## src/rtl/dcache_victim_pkg.sv

```systemverilog
// Shared constants and entry metadata for the data-cache victim buffer.
// Tags are stored at a fixed maximum width so one metadata type serves every TAG_BITS setting.
package dcache_victim_pkg;

    localparam int DEF_NUM_ENTRIES = 4;
    localparam int DEF_LINE_WIDTH  = 128;
    localparam int DEF_TAG_BITS    = 23;
    localparam int MAX_TAG_BITS    = 64;

    typedef logic [MAX_TAG_BITS-1:0] meta_tag_t;

    typedef struct packed {
        meta_tag_t tag;
        logic      valid;
        logic      dirty;
    } victim_meta_t;

    typedef enum logic [1:0] {
        ALLOC_MERGE = 2'd0,
        ALLOC_FREE  = 2'd1,
        ALLOC_EVICT = 2'd2
    } alloc_kind_t;

    function automatic meta_tag_t widen_tag(input logic [MAX_TAG_BITS-1:0] tag);
        return tag;
    endfunction

endpackage

```

## src/rtl/dcache_victim_buf_wb_reg.sv

```systemverilog
// One-entry valid/ready holding register for dirty victims waiting to be written back.
// The payload is only captured on load and is not reset; reset just drops the valid flag.
module victim_wb_reg #(
    parameter int TAG_BITS   = 23,
    parameter int LINE_WIDTH = 128
) (
    input  logic                  clk,
    input  logic                  rst,
    input  logic                  load_i,
    input  logic [TAG_BITS-1:0]   load_tag_i,
    input  logic [LINE_WIDTH-1:0] load_data_i,
    input  logic                  ready_i,
    output logic                  valid_o,
    output logic [TAG_BITS-1:0]   tag_o,
    output logic [LINE_WIDTH-1:0] data_o
);

    logic                  valid_q, valid_d;
    logic [TAG_BITS-1:0]   tag_q, tag_d;
    logic [LINE_WIDTH-1:0] data_q, data_d;

    // A load in the same cycle as a drain replaces the drained entry.
    always_comb begin
        valid_d = valid_q;
        tag_d   = tag_q;
        data_d  = data_q;
        if (valid_q && ready_i) begin
            valid_d = 1'b0;
        end
        if (load_i) begin
            valid_d = 1'b1;
            tag_d   = load_tag_i;
            data_d  = load_data_i;
        end
    end

    always_ff @(posedge clk) begin
        if (rst) begin
            valid_q <= 1'b0;
        end else begin
            valid_q <= valid_d;
        end
    end

    always_ff @(posedge clk) begin
        tag_q  <= tag_d;
        data_q <= data_d;
    end

    assign valid_o = valid_q;
    assign tag_o   = tag_q;
    assign data_o  = data_q;

endmodule

```

## src/rtl/dcache_victim_buf.sv

```systemverilog
// Fully-associative victim buffer sitting beside the data cache: zero-latency lookup,
// merge-or-allocate insert, round-robin replacement, and a single write-back slot for dirty victims.
module dcache_victim_buf
    import dcache_victim_pkg::*;
#(
    parameter int NUM_ENTRIES = DEF_NUM_ENTRIES,
    parameter int LINE_WIDTH  = DEF_LINE_WIDTH,
    parameter int TAG_BITS    = DEF_TAG_BITS
) (
    input  logic                           clk,
    input  logic                           rst,
    input  logic [TAG_BITS-1:0]            lookup_tag_i,
    output logic                           lookup_hit_o,
    output logic [LINE_WIDTH-1:0]          lookup_data_o,
    output logic                           lookup_dirty_o,
    input  logic                           take_i,
    input  logic                           insert_valid_i,
    output logic                           insert_ready_o,
    input  logic [TAG_BITS-1:0]            insert_tag_i,
    input  logic [LINE_WIDTH-1:0]          insert_data_i,
    input  logic                           insert_dirty_i,
    output logic                           wb_valid_o,
    input  logic                           wb_ready_i,
    output logic [TAG_BITS-1:0]            wb_tag_o,
    output logic [LINE_WIDTH-1:0]          wb_data_o,
    output logic [$clog2(NUM_ENTRIES):0]   count_o
);

    localparam int IDX_W = $clog2(NUM_ENTRIES);
    localparam int CNT_W = IDX_W + 1;

    victim_meta_t          meta_q [NUM_ENTRIES];
    victim_meta_t          meta_d [NUM_ENTRIES];
    logic [LINE_WIDTH-1:0] data_q [NUM_ENTRIES];
    logic [LINE_WIDTH-1:0] data_d [NUM_ENTRIES];
    logic [IDX_W-1:0]      ptr_q, ptr_d;
    logic [CNT_W-1:0]      count_q, count_d;

    meta_tag_t             lookup_tag_w;
    meta_tag_t             insert_tag_w;
    logic                  hit;
    logic [IDX_W-1:0]      hit_idx;
    logic                  match_found;
    logic [IDX_W-1:0]      match_idx;
    logic                  free_found;
    logic [IDX_W-1:0]      free_idx;
    alloc_kind_t           alloc_kind;
    logic [IDX_W-1:0]      alloc_idx;
    logic                  insert_fire;
    logic                  take_fire;
    logic                  wb_load;

    assign lookup_tag_w = widen_tag(MAX_TAG_BITS'(lookup_tag_i));
    assign insert_tag_w = widen_tag(MAX_TAG_BITS'(insert_tag_i));

    // Lowest matching index wins when more than one entry carries the probed tag.
    always_comb begin
        hit     = 1'b0;
        hit_idx = '0;
        for (int i = 0; i < NUM_ENTRIES; i++) begin
            if (!hit && meta_q[i].valid && (meta_q[i].tag == lookup_tag_w)) begin
                hit     = 1'b1;
                hit_idx = IDX_W'(i);
            end
        end
    end

    assign lookup_hit_o   = hit;
    assign lookup_data_o  = hit ? data_q[hit_idx] : '0;
    assign lookup_dirty_o = hit & meta_q[hit_idx].dirty;

    always_comb begin
        match_found = 1'b0;
        match_idx   = '0;
        free_found  = 1'b0;
        free_idx    = '0;
        for (int i = 0; i < NUM_ENTRIES; i++) begin
            if (!match_found && meta_q[i].valid && (meta_q[i].tag == insert_tag_w)) begin
                match_found = 1'b1;
                match_idx   = IDX_W'(i);
            end
            if (!free_found && !meta_q[i].valid) begin
                free_found = 1'b1;
                free_idx   = IDX_W'(i);
            end
        end
    end

    always_comb begin
        alloc_kind = ALLOC_EVICT;
        alloc_idx  = ptr_q;
        if (match_found) begin
            alloc_kind = ALLOC_MERGE;
            alloc_idx  = match_idx;
        end else if (free_found) begin
            alloc_kind = ALLOC_FREE;
            alloc_idx  = free_idx;
        end
    end

    assign insert_ready_o = !wb_valid_o || wb_ready_i;
    assign insert_fire    = insert_valid_i && insert_ready_o;
    assign take_fire      = take_i && hit;
    assign wb_load        = insert_fire && (alloc_kind == ALLOC_EVICT) && meta_q[ptr_q].dirty;

    // The insert is applied after the take so it wins when both hit the same entry.
    always_comb begin
        meta_d = meta_q;
        data_d = data_q;
        ptr_d  = ptr_q;
        if (take_fire) begin
            meta_d[hit_idx].valid = 1'b0;
            meta_d[hit_idx].dirty = 1'b0;
        end
        if (insert_fire) begin
            meta_d[alloc_idx].valid = 1'b1;
            meta_d[alloc_idx].tag   = insert_tag_w;
            meta_d[alloc_idx].dirty = insert_dirty_i |
                                      ((alloc_kind == ALLOC_MERGE) & meta_q[alloc_idx].dirty);
            data_d[alloc_idx]       = insert_data_i;
            if (alloc_kind == ALLOC_EVICT) begin
                ptr_d = ptr_q + IDX_W'(1);
            end
        end
    end

    always_comb begin
        count_d = '0;
        for (int i = 0; i < NUM_ENTRIES; i++) begin
            count_d = count_d + CNT_W'(meta_d[i].valid);
        end
    end

    always_ff @(posedge clk) begin
        if (rst) begin
            for (int i = 0; i < NUM_ENTRIES; i++) begin
                meta_q[i].valid <= 1'b0;
                meta_q[i].dirty <= 1'b0;
            end
            ptr_q   <= '0;
            count_q <= '0;
        end else begin
            meta_q  <= meta_d;
            ptr_q   <= ptr_d;
            count_q <= count_d;
        end
    end

    always_ff @(posedge clk) begin
        data_q <= data_d;
    end

    assign count_o = count_q;

    victim_wb_reg #(
        .TAG_BITS   (TAG_BITS),
        .LINE_WIDTH (LINE_WIDTH)
    ) u_wb_reg (
        .clk         (clk),
        .rst         (rst),
        .load_i      (wb_load),
        .load_tag_i  (meta_q[ptr_q].tag[TAG_BITS-1:0]),
        .load_data_i (data_q[ptr_q]),
        .ready_i     (wb_ready_i),
        .valid_o     (wb_valid_o),
        .tag_o       (wb_tag_o),
        .data_o      (wb_data_o)
    );

endmodule
```

## config.mk

```make
export PLATFORM = asap7
export DESIGN_NAME = dcache_victim_buf
export DESIGN_NICKNAME = d
export VERILOG_FILES = /design/src/rtl/dcache_victim_pkg.sv /design/src/rtl/dcache_victim_buf_wb_reg.sv /design/src/rtl/dcache_victim_buf.sv
export SDC_FILE = /design/constraint.sdc
export NUM_CORES = 1
export LEC_CHECK = 0
export BUFFER_PORTS_ARGS = -buffer_cell BUFx4_ASAP7_75t_R
export CORE_ASPECT_RATIO = 1.5
export CORE_UTILIZATION = 30
export CORNER = BC
export DETAILED_ROUTE_END_ITERATION = 8
export PLACE_DENSITY_LB_ADDON = 0.15
export SLEW_MARGIN = 20
export SYNTH_ARGS = -nofsm -noshare
export SYNTH_HDL_FRONTEND = slang
export SYNTH_SLANG_ARGS = --single-unit
```

## constraint.sdc

```tcl
# times in ps, capacitances in fF
create_clock -name clk -period 440 [get_ports clk]
set_input_delay 110 -clock clk [delete_from_list [all_inputs] [get_ports clk]]
set_output_delay 110 -clock clk [all_outputs]
set_load 0.5 [all_outputs]
```

==> results by group, run 1 <==
Worst hold path
  • Hold path depth: 2
  • Hold wc startpoint: u_wb_reg.data_o[36]
  • Worst min path class: reg -> reg

Global route
  • Grt ovf: 0
  • Total GRT Usage: 0.107
  • Vias in the first global route: 38,741
  • Pin count of the biggest net entering global routing: approximately 120
  • First-pass GRT wire length: 26.7 mm

Timing
  • Final Hold Vio Count: 0
  • Minimum clock period: between 500 and 600 ps
  • Worst slew pin tran: 238 ps
  • Fmax: 1940 MHz
  • Fin. max-slew vios: 0
  • Final clock skew: approximately 11 ps
  • Slew margin rel.: 0.255
  • Final setup fails: 130
  • Period utilization: 1.17
  • Min setup slack post-route: -75.0 ps
  • Setup TNS Final: -8621 ps
  • RSZ-0062 raised after global routing: true
  • Hold_ws: around 46 ps

Power and ir drop
  • P_int: roughly 6.2 mW
  • Clock network fraction of total power: 0.293
  • Sequential group share of total power: 0.476
  • Lkg Pwr: 488 nW
  • NetSw: 2.41 mW
  • Combinational share of power: 0.231
  • VDD IR max: approximately 5 mV
  • Net Sw Frac: 0.280
  • Power per cell area: approximately 13,000 nW/um2

Critical path
  • Critical-path maximum fanout: 9
  • WP data required: 330 ps
  • Worst setup SP type: input pin
  • R2R Setup Slk: 33 ps
  • Arrival @ worst endpoint: 405 ps
  • WS Path Type: in -> out
  • Critical Path End Type: primary output
  • Worst reg2reg path depth: 11
  • Worst r2r src: meta_q[22]
  • Crit path launch: lookup_tag_i[22]

Logic synthesis
  • Synth Cell Area: roughly 570 um2
  • Compound-Gate Fraction of Synth Area: 0.273
  • Syn_nets: ~4,700
  • Yosys cell types: between 40 and 50
  • Synth area leaders: DFFHQNx1, AO21x1, NOR2x1
  • Largest family of logic cells by synthesized area: compound AO/OA/AOI/OAI gates
  • Post-synthesis xor/xnor area fraction: 0.0264
  • Post-synthesis cell count: 4,566
  • Mean Syn Cell Area: between 0.1 and 0.15 um2
  • Sequential area share after synthesis: 0.395
  • Yosys top cell by area: DFFHQNx1
  • Synth warnings: 1
  • Simple-Gate Fraction of Synth Area: 0.207
  • Adder-cell share of the synthesized area: 0.000359
  • Yosys reg bits: 769
  • Share of the synthesized area in the top cell type: 0.395

Floorplan
  • I/O pin total: between 400 and 500
  • Std-Cell Rows: a little under 200
  • Die ar.: roughly 2100 um2
  • Die height: between 50 and 60 um
  • Initial core utilization: 0.301
  • Die Width: roughly 38 um
  • Core area: ~1900 um2

Status
  • Status: complete, but fails checks
  • Failing checks: negative setup slack

Routing
  • Drt pass-1 iters: 4
  • DR WL M3: approximately 9.8 mm
  • Routed WL per cell: approximately 3.5 um
  • Routed via count: about 44,000
  • Final wirelength: slightly below 20 mm
  • M2 WL: 7.62 mm
  • M4 WL: around 1.5 mm
  • Post-DRT Antenna Nets: 0
  • DR vias/cell: approximately 7.9
  • Post-route DRC: 0
  • Iter 0 DRT Violations: between 900 and 1,000

Layout
  • ANT cells: 0
  • Post-layout net count: roughly 5,300
  • Fraction of layout cells with a size suffix above 1: 0.380
  • Finished Layout Cells: ~5,600
  • P&R area growth vs syn: 18.5%

Placed design
  • Routability-driven placement congestion ratio: between 0.6 and 0.7
  • Placed cell count: about 5,500
  • Port bufs: between 400 and 500
  • Place WS: -84.2 ps
  • Detailed placement HPWL: around 14 mm

CTS
  • Num CTS Buffers: 42
  • Clock Tree Buf Depth: 3
  • CTS root buffer: BUFx16f
  • CTS Sinks: just under 800
  • Clk Latency, worst-skew pair: approximately 76 ps
  • Deepest level of the CTS H-tree: 2
  • TritonCTS clock tree: done
  • Clock transition at the registers of the reported paths: 14 ps

Run
  • Number of max-cap violations: 0
state kept, by name, summed over array words and instances (netlist names):
register / count
data_q: 512
u_wb_reg.data_o: 128
meta_q: 100
u_wb_reg.tag_o: 23
count_o: 3
ptr_q: 2
u_wb_reg.valid_o: 1
cells by family after synthesis:
| logic type | count (synthesis) |
|---|---|
| flops | 769 |
| fa+ha+maj | 1 |
| compound gates | 1440 |
| buf+inv | 937 |
| simple gates | 1326 |
| xor+xnor | 93 |
stage by stage:
step           total power [mW]   util  cell area [um2]
4_1_cts                    8.66  0.354              668
3_3_place_gp               6.17  0.338              638
6_report                   8.63  0.357              674
5_1_grt                    8.85  0.357              674
2_1_floorplan              5.72      -              571
3_5_place_dp               6.17  0.338              638
what timing repair did:
item | in CTS | in global routing
endpoints found under the setup margin | 130 | 130
gates cloned | 6 | 4
hold buffers | 0 | 0
resized for setup | 171 | 115
pin swaps | 34 | 38
setup buffers | 12 | 11
power groups by stage:
stage               sequential, mW  combinational [mW]  clock (mW)
finish                        4.11                1.99        2.53
global placement              4.21                1.96           0
detailed placement            4.20                1.97           0
floorplan                     4.13                1.59           0
global route                  4.14                2.07        2.64
CTS                           4.11                1.98        2.57
layer usage:
layer / share of wire / track usage / vias up
M1: - / - / 16481
M2: 0.39 / 0.242 / 24987
M3: 0.50 / 0.232 / 2268
M4: 0.076 / 0.0263 / 321
M5: 0.026 / 0.0195 / 6
M6: 0 / 0 / 0
M7: 0 / 0 / -
synthesized netlist by cell type (all sizes together):
cell / n
OR2: 6
AO22: 29
AND3: 176
OA22: 1
AND4: 6
OR4: 32
OA222: 130
NAND2: 313
AO221: 9
AO21: 631
AND2: 115
BUF: 404
NAND3: 2
XOR2: 6
AOI21: 3
FA: 1
DFFHQN: 769
OAI21: 4
XNOR2: 87
OAI22: 26
INV: 533
NOR2: 496
AO222: 5
OA31: 1
AOI211: 1
NOR3: 4
AOI22: 4
AO31: 1
OA21: 285
OR5: 10
OA211: 308
OA33: 1
AO32: 1
OR3: 166
layout make-up:
| type | count | area [um2] |
|---|---|---|
| Multi-Input combinational cell | 2860 | 289 |
| Sequential cell | 769 | 224 |
| Tap cell | 493 | 14.4 |
| Timing Repair Buffer | 866 | 98.3 |
| Fill cell | 9121 | 1210 |
| Clock buffer | 64 | 22.0 |
| Clock inverter | 11 | 1.78 |
| Inverter | 533 | 23.9 |
critical path, stage by stage:
cell and delay [ps]:
BUFx4 19, AO22x1 25, OR4x1 27, OR5x1 31
OR4x1 34, BUFx3 19, INVx4 7, NAND3x2 10
BUFx6f 18, BUFx12f 22, OA222x2 23, OA21x2 13
NOR2x1 7, BUFx4 17
placed cells by master, fill, tap and decap left out, types with 7 or more instances in the layout:
| cell | count |
|---|---|
| BUFx16f | 7 |
| INVx2 | 34 |
| AND2x2 | 109 |
| OAI22x1 | 26 |
| OA21x2 | 285 |
| BUFx4f | 86 |
| INVx1 | 497 |
| OR5x1 | 10 |
| BUFx12f | 25 |
| AO21x1 | 628 |
| BUFx4 | 356 |
| AND3x1 | 175 |
| OA211x2 | 308 |
| OR3x1 | 165 |
| NAND2x1 | 311 |
| BUFx24 | 43 |
| AO221x1 | 9 |
| BUFx3 | 239 |
| DFFHQNx1 | 763 |
| BUFx6f | 164 |
| OA222x2 | 130 |
| XNOR2x2 | 81 |
| AO22x1 | 29 |
| OR4x1 | 31 |
| NOR2x1 | 492 |
worst paths after layout:
kind | endpoint
setup / recovery | lookup_data_o[60]
hold reg to reg | u_wb_reg.data_o[36]
hold / removal | u_wb_reg.data_o[36]
setup reg to reg | count_o[0]
Power figures use the tool's default switching activity.
==> run 2, diff against run 1 <==
- REMOVE_ABC_BUFFERS: unset -> 1
==> run 2 against run 1 <==
The flow still finishes with violations (negative setup slack); setup slack worse by 2.2 ps; die area stayed put; total power shrank 0.20%; flip-flop and latch count stayed put; cell count about the same; hold slack improved by 0.075 ps; maximum frequency decreased by 0.42%; non-clock buffer count down 2; clock skew down 0.27 ps; design area shrank 0.46%; via count decreased by 0.37%; critical path type unchanged; critical endpoint is now lookup_data_o[92]; largest cell class unchanged; largest power group unchanged.
==> results by group, run 2 (same netlist as run 1, synthesis figures left out) <==
Routing
  • Routed WL per cell: 3.43 um (was 3.46 um)
  • M2 WL: 7.33 mm (was 7.62 mm)
  • Post-DRT Antenna Nets: 0 (unchanged)
  • Final wirelength: 19.2 mm (was 19.4 mm)
  • M4 WL: 1.39 mm (was 1.48 mm)
  • Iter 0 DRT Violations: 947 (was 924)
  • Drt pass-1 iters: 4 (unchanged)
  • Post-route DRC: 0 (unchanged)
  • Routed via count: 43,899 (was 44,063)
  • DR WL M3: 9.73 mm (was 9.78 mm)
  • DR vias/cell: 7.85 (was 7.87)

Layout
  • Area occupied by multi-input gates: 289 um2 (about the same)
  • Post-layout net count: 5,251 (was 5,253)
  • Reg area: 224 um2 (unchanged)
  • P&R area growth vs syn: 18.0% (was 18.5%)
  • Finished Layout Cells: 5,594 (was 5,596)
  • Fill count: 9,173 (was 9,121)
  • Most common cell after layout, fill and taps aside: DFFHQNx1 (unchanged)
  • Max reg flops: 512 (unchanged)
  • Most frequent cells in the layout: DFFHQNx1, AO21x1, INVx1 (unchanged)
  • ANT cells: 0 (unchanged)
  • Largest register by flop count: data_q (unchanged)
  • Fraction of layout cells with a size suffix above 1: 0.379 (was 0.380)

Timing
  • Fin. max-slew vios: 0 (unchanged)
  • Final clock skew: 11.2 ps (was 11.5 ps)
  • Min setup slack post-route: -77.2 ps (was -75.0 ps)
  • Final setup fails: 130 (unchanged)
  • RSZ-0062 raised after global routing: true (unchanged)
  • Hold_ws: 46.4 ps (was 46.3 ps)
  • Final Hold Vio Count: 0 (unchanged)
  • Minimum clock period: 517 ps (was 515 ps)
  • Fmax: 1930 MHz (was 1940 MHz)
  • Worst slew pin tran: 234 ps (was 238 ps)
  • Slew margin rel.: 0.267 (was 0.255)
  • Period utilization: 1.18 (was 1.17)
  • Setup TNS Final: -9013 ps (was -8621 ps)

CTS
  • Num CTS Buffers: 42 (unchanged)
  • Clock transition at the registers of the reported paths: 15 ps (was 14 ps)
  • CTS Sinks: 769 (unchanged)
  • CTS root buffer: BUFx16f (unchanged)
  • Clk Latency, worst-skew pair: 75 ps (was 76 ps)
  • TritonCTS clock tree: done (unchanged)
  • Deepest level of the CTS H-tree: 2 (unchanged)
  • Clock Tree Buf Depth: 3 (unchanged)

Power and ir drop
  • NetSw: 2.39 mW (was 2.41 mW)
  • Net Sw Frac: 0.277 (was 0.280)
  • Lkg Pwr: 481 nW (was 488 nW)
  • P_int: 6.22 mW (about the same)
  • Combinational share of power: 0.233 (was 0.231)
  • Sequential group share of total power: 0.475 (was 0.476)
  • Total power: 8.61 mW (was 8.63 mW)
  • Clock network fraction of total power: 0.292 (was 0.293)
  • Power per cell area: 12,800 nW/um2 (about the same)
  • VDD IR max: 4.37 mV (was 4.98 mV)

Floorplan
  • Die Width: 37.5 um (unchanged)
  • Initial core utilization: 0.301 (unchanged)
  • Std-Cell Rows: 197 (unchanged)
  • I/O pin total: 466 (unchanged)
  • Die ar.: 2080 um2 (unchanged)
  • Core area: 1890 um2 (unchanged)
  • Die height: 55.3 um (unchanged)

Critical path
  • Critical Path End Type: primary output (unchanged)
  • WP data required: 330 ps (about the same)
  • WS Path Type: in -> out (unchanged)
  • Arrival @ worst endpoint: 407 ps (was 405 ps)
  • Critical-path maximum fanout: 10 (was 9)
  • Worst setup SP type: input pin (unchanged)

Global route
  • Total GRT Usage: 0.107 (about the same)
  • First-pass GRT wire length: 26.6 mm (was 26.7 mm)
  • Pin count of the biggest net entering global routing: 126 (was 116)
  • Grt ovf: 0 (unchanged)
  • Vias in the first global route: 38,896 (was 38,741)

Placed design
  • Detailed placement HPWL: 13.7 mm (was 13.8 mm)
  • Placed cell count: 5,494 (was 5,487)
  • Place WS: -79.6 ps (was -84.2 ps)
  • Routability-driven placement congestion ratio: 0.644 (was 0.635)
  • Port bufs: 465 (unchanged)

Status
  • Failing checks: negative setup slack (unchanged)
  • Status: complete, but fails checks (unchanged)

Run
  • Number of max-cap violations: 0 (unchanged)

Worst hold path
  • Worst min path class: reg -> reg (unchanged)
-- run 2: cell types whose count changed in the layout (fill, tap and decap cells not counted), moves of 4 or more --
cell,delta
BUFx4,+30
BUFx6f,-22
BUFx4f,-20
BUFx3,+15
BUFx12,+4
BUFx12f,-4
INVx2,-4
-- run 2: cell type report --
type | instances | area share
Sequential cell | 769 | 0.335
Clock inverter | 8 | 0.00157
Multi-Input combinational cell | 2860 | 0.431
Inverter | 533 | 0.0356
Tap cell | 493 | 0.0214
Clock buffer | 67 | 0.0331
Timing Repair Buffer | 864 | 0.143
-- run 2: path summary, 6_finish.rpt --
check | start | to | slack (ps) | depth (start not counted)
setup / recovery | lookup_tag_i[11] | lookup_data_o[92] | -77 | 13
hold / removal | u_wb_reg.data_o[86] | u_wb_reg.data_o[86] | 46 | 2
hold reg to reg | u_wb_reg.data_o[86] | u_wb_reg.data_o[86] | 46 | 2
setup reg to reg | meta_q[22] | count_o[1] | 19 | 14
-- run 2: per-layer routing --
layer	share of wire	vias to the layer above	track usage
M6	0.00052	6	0.000239
M5	0.036	10	0.0259
M1	-	16480	-
M7	0.0018	-	0.00166
M2	0.38	24890	0.234
M4	0.073	368	0.0246
M3	0.51	2145	0.230
-- run 2: through the flow --
stage	cell area [um2]	util
2_1_floorplan	536	-
3_3_place_gp	638	0.338
3_5_place_dp	638	0.338
4_1_cts	665	0.352
5_1_grt	670	0.355
6_report	670	0.355
-- run 2: power by group through the flow --
stage          sequential [mW]  combinational [mW]  clock (mW)
6_report                  4.09                2.00        2.51
5_1_grt                   4.13                2.09        2.62
4_1_cts                   4.10                2.00        2.55
3_5_place_dp              4.18                1.98           0
3_3_place_gp              4.19                1.97           0
2_1_floorplan             4.15                1.59           0
-- run 2: timing repair --
| item | in CTS | in global routing |
|---|---|---|
| cloned | 1 | 3 |
| pin swaps | 38 | 34 |
| resized for setup | 89 | 134 |
| setup endpoints to repair | 130 | 130 |
| hold buffers | 0 | 0 |
| setup buffers | 14 | 5 |
-- run 2: worst max-delay path, cell delays in order --
cell and delay, ps:
BUFx4 20, OAI22x1 14, AO221x1 26, OR3x1 21, OR4x1 23, OR4x1 33, OR3x4 45, BUFx12f 21
BUFx12f 17, OA222x2 20, OA21x2 15, NOR2x1 7, BUFx4 17
==> run 3, diff against run 2 <==
- ABC_AREA: unset -> 1
==> run 3 against run 2 <==
Register-to-register slack better by 25 ps; critical path depth is 1 higher; largest cell class unchanged; setup slack better by 26 ps; hold slack worse by 1.4 ps; the run still ends with negative setup slack unresolved; critical path type unchanged.
==> results by group, run 3 <==
CTS
  • Num CTS Buffers: 44 (was 42)
  • Clk Latency, worst-skew pair: 80 ps (was 75 ps)
  • CTS Hold Bufs: 0 (unchanged)
  • CTS root buffer: BUFx16f (unchanged)
  • Clock transition at the registers of the reported paths: 15 ps (about the same)
  • Deepest level of the CTS H-tree: 2 (unchanged)
  • CTS Sinks: 769 (unchanged)
  • TritonCTS clock tree: done (unchanged)
  • Clock Tree Buf Depth: 3 (unchanged)

Critical path
  • Top cell by count, worst path: BUFx4
  • WS Path Type: in -> out (unchanged)
  • Crit path largest cell delay: 40 ps (was 45 ps)
  • Critical-path maximum fanout: 6 (was 10)
  • Slowest CP cell: BUFx4 (was OR3x4)
  • Buf/Inv on CP: 5 (was 4)
  • CP top delay family: simple AND/OR/NAND/NOR gates (unchanged)
  • Critical Path End Type: primary output (unchanged)
  • Arrival @ worst endpoint: 381 ps (was 407 ps)
  • Crit path launch: lookup_tag_i[11] (unchanged)
  • Worst setup SP type: input pin (unchanged)
  • Worst r2r src: meta_q[138] (was meta_q[22])
  • R2R Setup Slk: 44 ps (was 19 ps)
  • Worst reg2reg path depth: 18 (was 14)
  • Critical R2R Capture: data_q[165] (was count_o[1])
  • WP data required: 330 ps (about the same)
  • Critical path, cell by cell: BUFx4, BUFx6f, AND2x2, BUFx3, NOR2x1, AND5x1, AND2x2, NAND3x1, OR3x2, BUFx4, NOR3x1, NOR2x1, AOI21x1, BUFx4 (was BUFx4, OAI22x1, AO221x1, OR3x1, OR4x1, OR4x1, OR3x4, BUFx12f, BUFx12f, OA222x2, OA21x2, NOR2x1, BUFx4)

Status
  • Status: complete, but fails checks (unchanged)
  • Failing checks: negative setup slack (unchanged)

Logic synthesis
  • Synth top cells by count: AO21x1, DFFHQNx1, NOR2x1, INVx1, BUFx2 (was DFFHQNx1, AO21x1, INVx1, NOR2x1)
  • Synth warnings: 1 (unchanged)
  • Mean Syn Cell Area: 0.118 um2 (was 0.124 um2)
  • Yosys top cell by area: DFFHQNx1 (unchanged)
  • FFs w/ async S/R, synth: 0 (unchanged)
  • Yosys reg bits: 769 (unchanged)
  • Ys flop type: DFFHQNx1 (unchanged)
  • Yosys cell types: 35 (was 45)
  • Most instantiated library cell after synthesis: AO21x1 (was DFFHQNx1)
  • Sequential area share after synthesis: 0.357 (was 0.395)
  • Synth area leaders: DFFHQNx1, AO21x1, NOR2x1 (unchanged)
  • Share of the synthesized area in the top cell type: 0.357 (was 0.395)
  • Post-synthesis cell count: 5,319 (was 4,566)
  • Synth Cell Area: 628 um2 (was 568 um2)

Worst hold path
  • Hold path depth: 2 (unchanged)
  • Worst hold endpoint: u_wb_reg.data_o[71] (was u_wb_reg.data_o[86])
  • Worst min path class: reg -> reg (unchanged)
  • Hold wc startpoint: u_wb_reg.data_o[71] (was u_wb_reg.data_o[86])

Layout
  • Fill count: 10,220 (was 9,173)
  • Fraction of layout cells with a size suffix above 1: 0.242 (was 0.379)
  • Most frequent cells in the layout: AO21x1, DFFHQNx1, NOR2x1 (was DFFHQNx1, AO21x1, INVx1)
  • Largest register by flop count: data_q (unchanged)
  • Most common cell after layout, fill and taps aside: AO21x1 (was DFFHQNx1)
  • ANT cells: 0 (unchanged)
  • Post-layout net count: 6,100 (was 5,251)
  • Post-route cell area: 751 um2 (was 670 um2)
  • P&R area growth vs syn: 19.6% (was 18.0%)
  • Max reg flops: 512 (unchanged)

Routing
  • Iter 0 DRT Violations: 708 (was 947)
  • Post-DRT Antenna Nets: 0 (unchanged)
  • DR vias/cell: 7.46 (was 7.85)
  • Routed via count: 48,280 (was 43,899)
  • Drt pass-1 iters: 4 (unchanged)
  • Routed WL per cell: 3.25 um (was 3.43 um)
  • Post-route DRC: 0 (unchanged)
  • Final wirelength: 21.1 mm (was 19.2 mm)

Placed design
  • DP Area: 708 um2 (was 638 um2)
  • Place WS: -53.3 ps (was -79.6 ps)
  • Routability-driven placement congestion ratio: 0.629 (was 0.644)
  • Detailed placement HPWL: 15.5 mm (was 13.7 mm)
  • Port bufs: 465 (unchanged)

Timing
  • Final clock skew: 14.2 ps (was 11.2 ps)
  • Hold_ws: 45.0 ps (was 46.4 ps)
  • Period utilization: 1.12 (was 1.18)
  • Min setup slack post-route: -50.9 ps (was -77.2 ps)
  • Slew margin rel.: 0.0868 (was 0.267)
  • Final Hold Vio Count: 0 (unchanged)
  • Fmax: 2040 MHz (was 1930 MHz)
  • Minimum clock period: 491 ps (was 517 ps)
  • RSZ-0062 raised after global routing: true (unchanged)
  • Fin. max-slew vios: 0 (unchanged)
  • Setup TNS Final: -5427 ps (was -9013 ps)
  • Final setup fails: 130 (unchanged)
  • Worst slew pin tran: 292 ps (was 234 ps)

Floorplan
  • Initial core utilization: 0.301 (about the same)
  • Die ar.: 2280 um2 (was 2080 um2)
  • Std-Cell Rows: 207 (was 197)
  • Core area: 2090 um2 (was 1890 um2)
  • Die Width: 39.3 um (was 37.5 um)
  • Die height: 58.0 um (was 55.3 um)
  • I/O pin total: 466 (unchanged)

Power and ir drop
  • Total power: 9.06 mW (was 8.61 mW)
  • VDD IR max: 6.24 mV (was 4.37 mV)
  • Power per cell area: 12,100 nW/um2 (was 12,800 nW/um2)
  • Lkg Pwr: 514 nW (was 481 nW)

Global route
  • Vias in the first global route: 43,025 (was 38,896)
  • First-pass GRT wire length: 29.2 mm (was 26.6 mm)
  • Grt ovf: 0 (unchanged)
  • Total GRT Usage: 0.107 (about the same)
  • Pin count of the biggest net entering global routing: 116 (was 126)

Run
  • Number of max-cap violations: 0 (unchanged)
-- run 3: changes by cell type in the layout (fill, tap and decap cells not counted), moves of 164 or more --
| cell | delta |
|---|---|
| AO21x1 | +658 |
| AOI21x1 | +285 |
| NOR2x1 | +216 |
| OA211x2 | -303 |
| OA21x2 | -187 |
| OR3x1 | -164 |
-- run 3: final cells by class --
| type | instances | area, um2 | area share |
|---|---|---|---|
| sequential | 769 | 225 | 0.299 |
| tap | 518 | 15.1 | 0.0201 |
| inverter | 668 | 29.5 | 0.0393 |
| timing repair buffer | 988 | 109 | 0.146 |
| clock inverter | 15 | 2.58 | 0.00344 |
| multi-input combinational | 3448 | 346 | 0.461 |
| clock buffer | 67 | 23.2 | 0.0309 |
-- run 3: worst max path at each step --
stage / to / slack, ps / cells after the start
finish: lookup_data_o[80] / -51 / 14
global route: lookup_data_o[28] / -64 / 15
CTS: lookup_data_o[37] / -57 / 16
detailed placement: lookup_data_o[37] / -53 / 14
global placement: lookup_data_o[37] / -53 / 14
floorplan: meta_q[200] / -2774 / 11
-- run 3: stage by stage --
stage,instances,utilization
2_1_floorplan,4885,-
3_3_place_gp,6320,0.339
3_5_place_dp,6322,0.340
4_1_cts,6440,0.356
5_1_grt,6473,0.360
6_report,6473,0.360
-- run 3: per-layer routing --
metal  GRT usage  vias to the layer above  routed length, um
M4        0.0175                      368               1260
M1             -                    18553                  -
M5        0.0220                        0                659
M6             0                        0                  0
M2         0.228                    27180               7940
M7             0                        -                  0
M3         0.245                     2179              11200
-- run 3: worst register-to-register path, stage by stage, from the launching register on --
cell and delay (ps):
DFFHQNx2 52, BUFx3 20, BUFx6f 13, BUFx3 13
INVx1 6, NAND2x1 8, NAND3x1 14, NOR2x1 14
NAND3x1 17, NOR2x1 19, NOR2x1 17, BUFx3 17
NAND3x1 13, NAND2x1 19, NOR2x2 10, BUFx3 29
BUFx6f 35, NOR2x1 55, AO21x1 15
-- run 3: cell families after synthesis --
group                    after synthesis  synth area share
AO/OA/AOI/OAI                       1877             0.300
XOR/XNOR                              74            0.0189
buffers and inverters               1102            0.0982
adder cells (fa/ha/maj)                1          0.000325
AND/OR/NAND/NOR                     1496             0.225
flip-flops                           769             0.357
-- run 3: where the power goes --
part,internal [mW],switching [mW]
clock network,1.60,1.07
registers,3.55,0.578
logic,1.20,1.06
-- run 3: repair_timing --
item / CTS / global route
cloned: 5 / 5
pin swaps: 13 / 53
gates resized for setup: 112 / 135
setup buffers: 31 / 30
setup endpoints to repair: 130 / 130
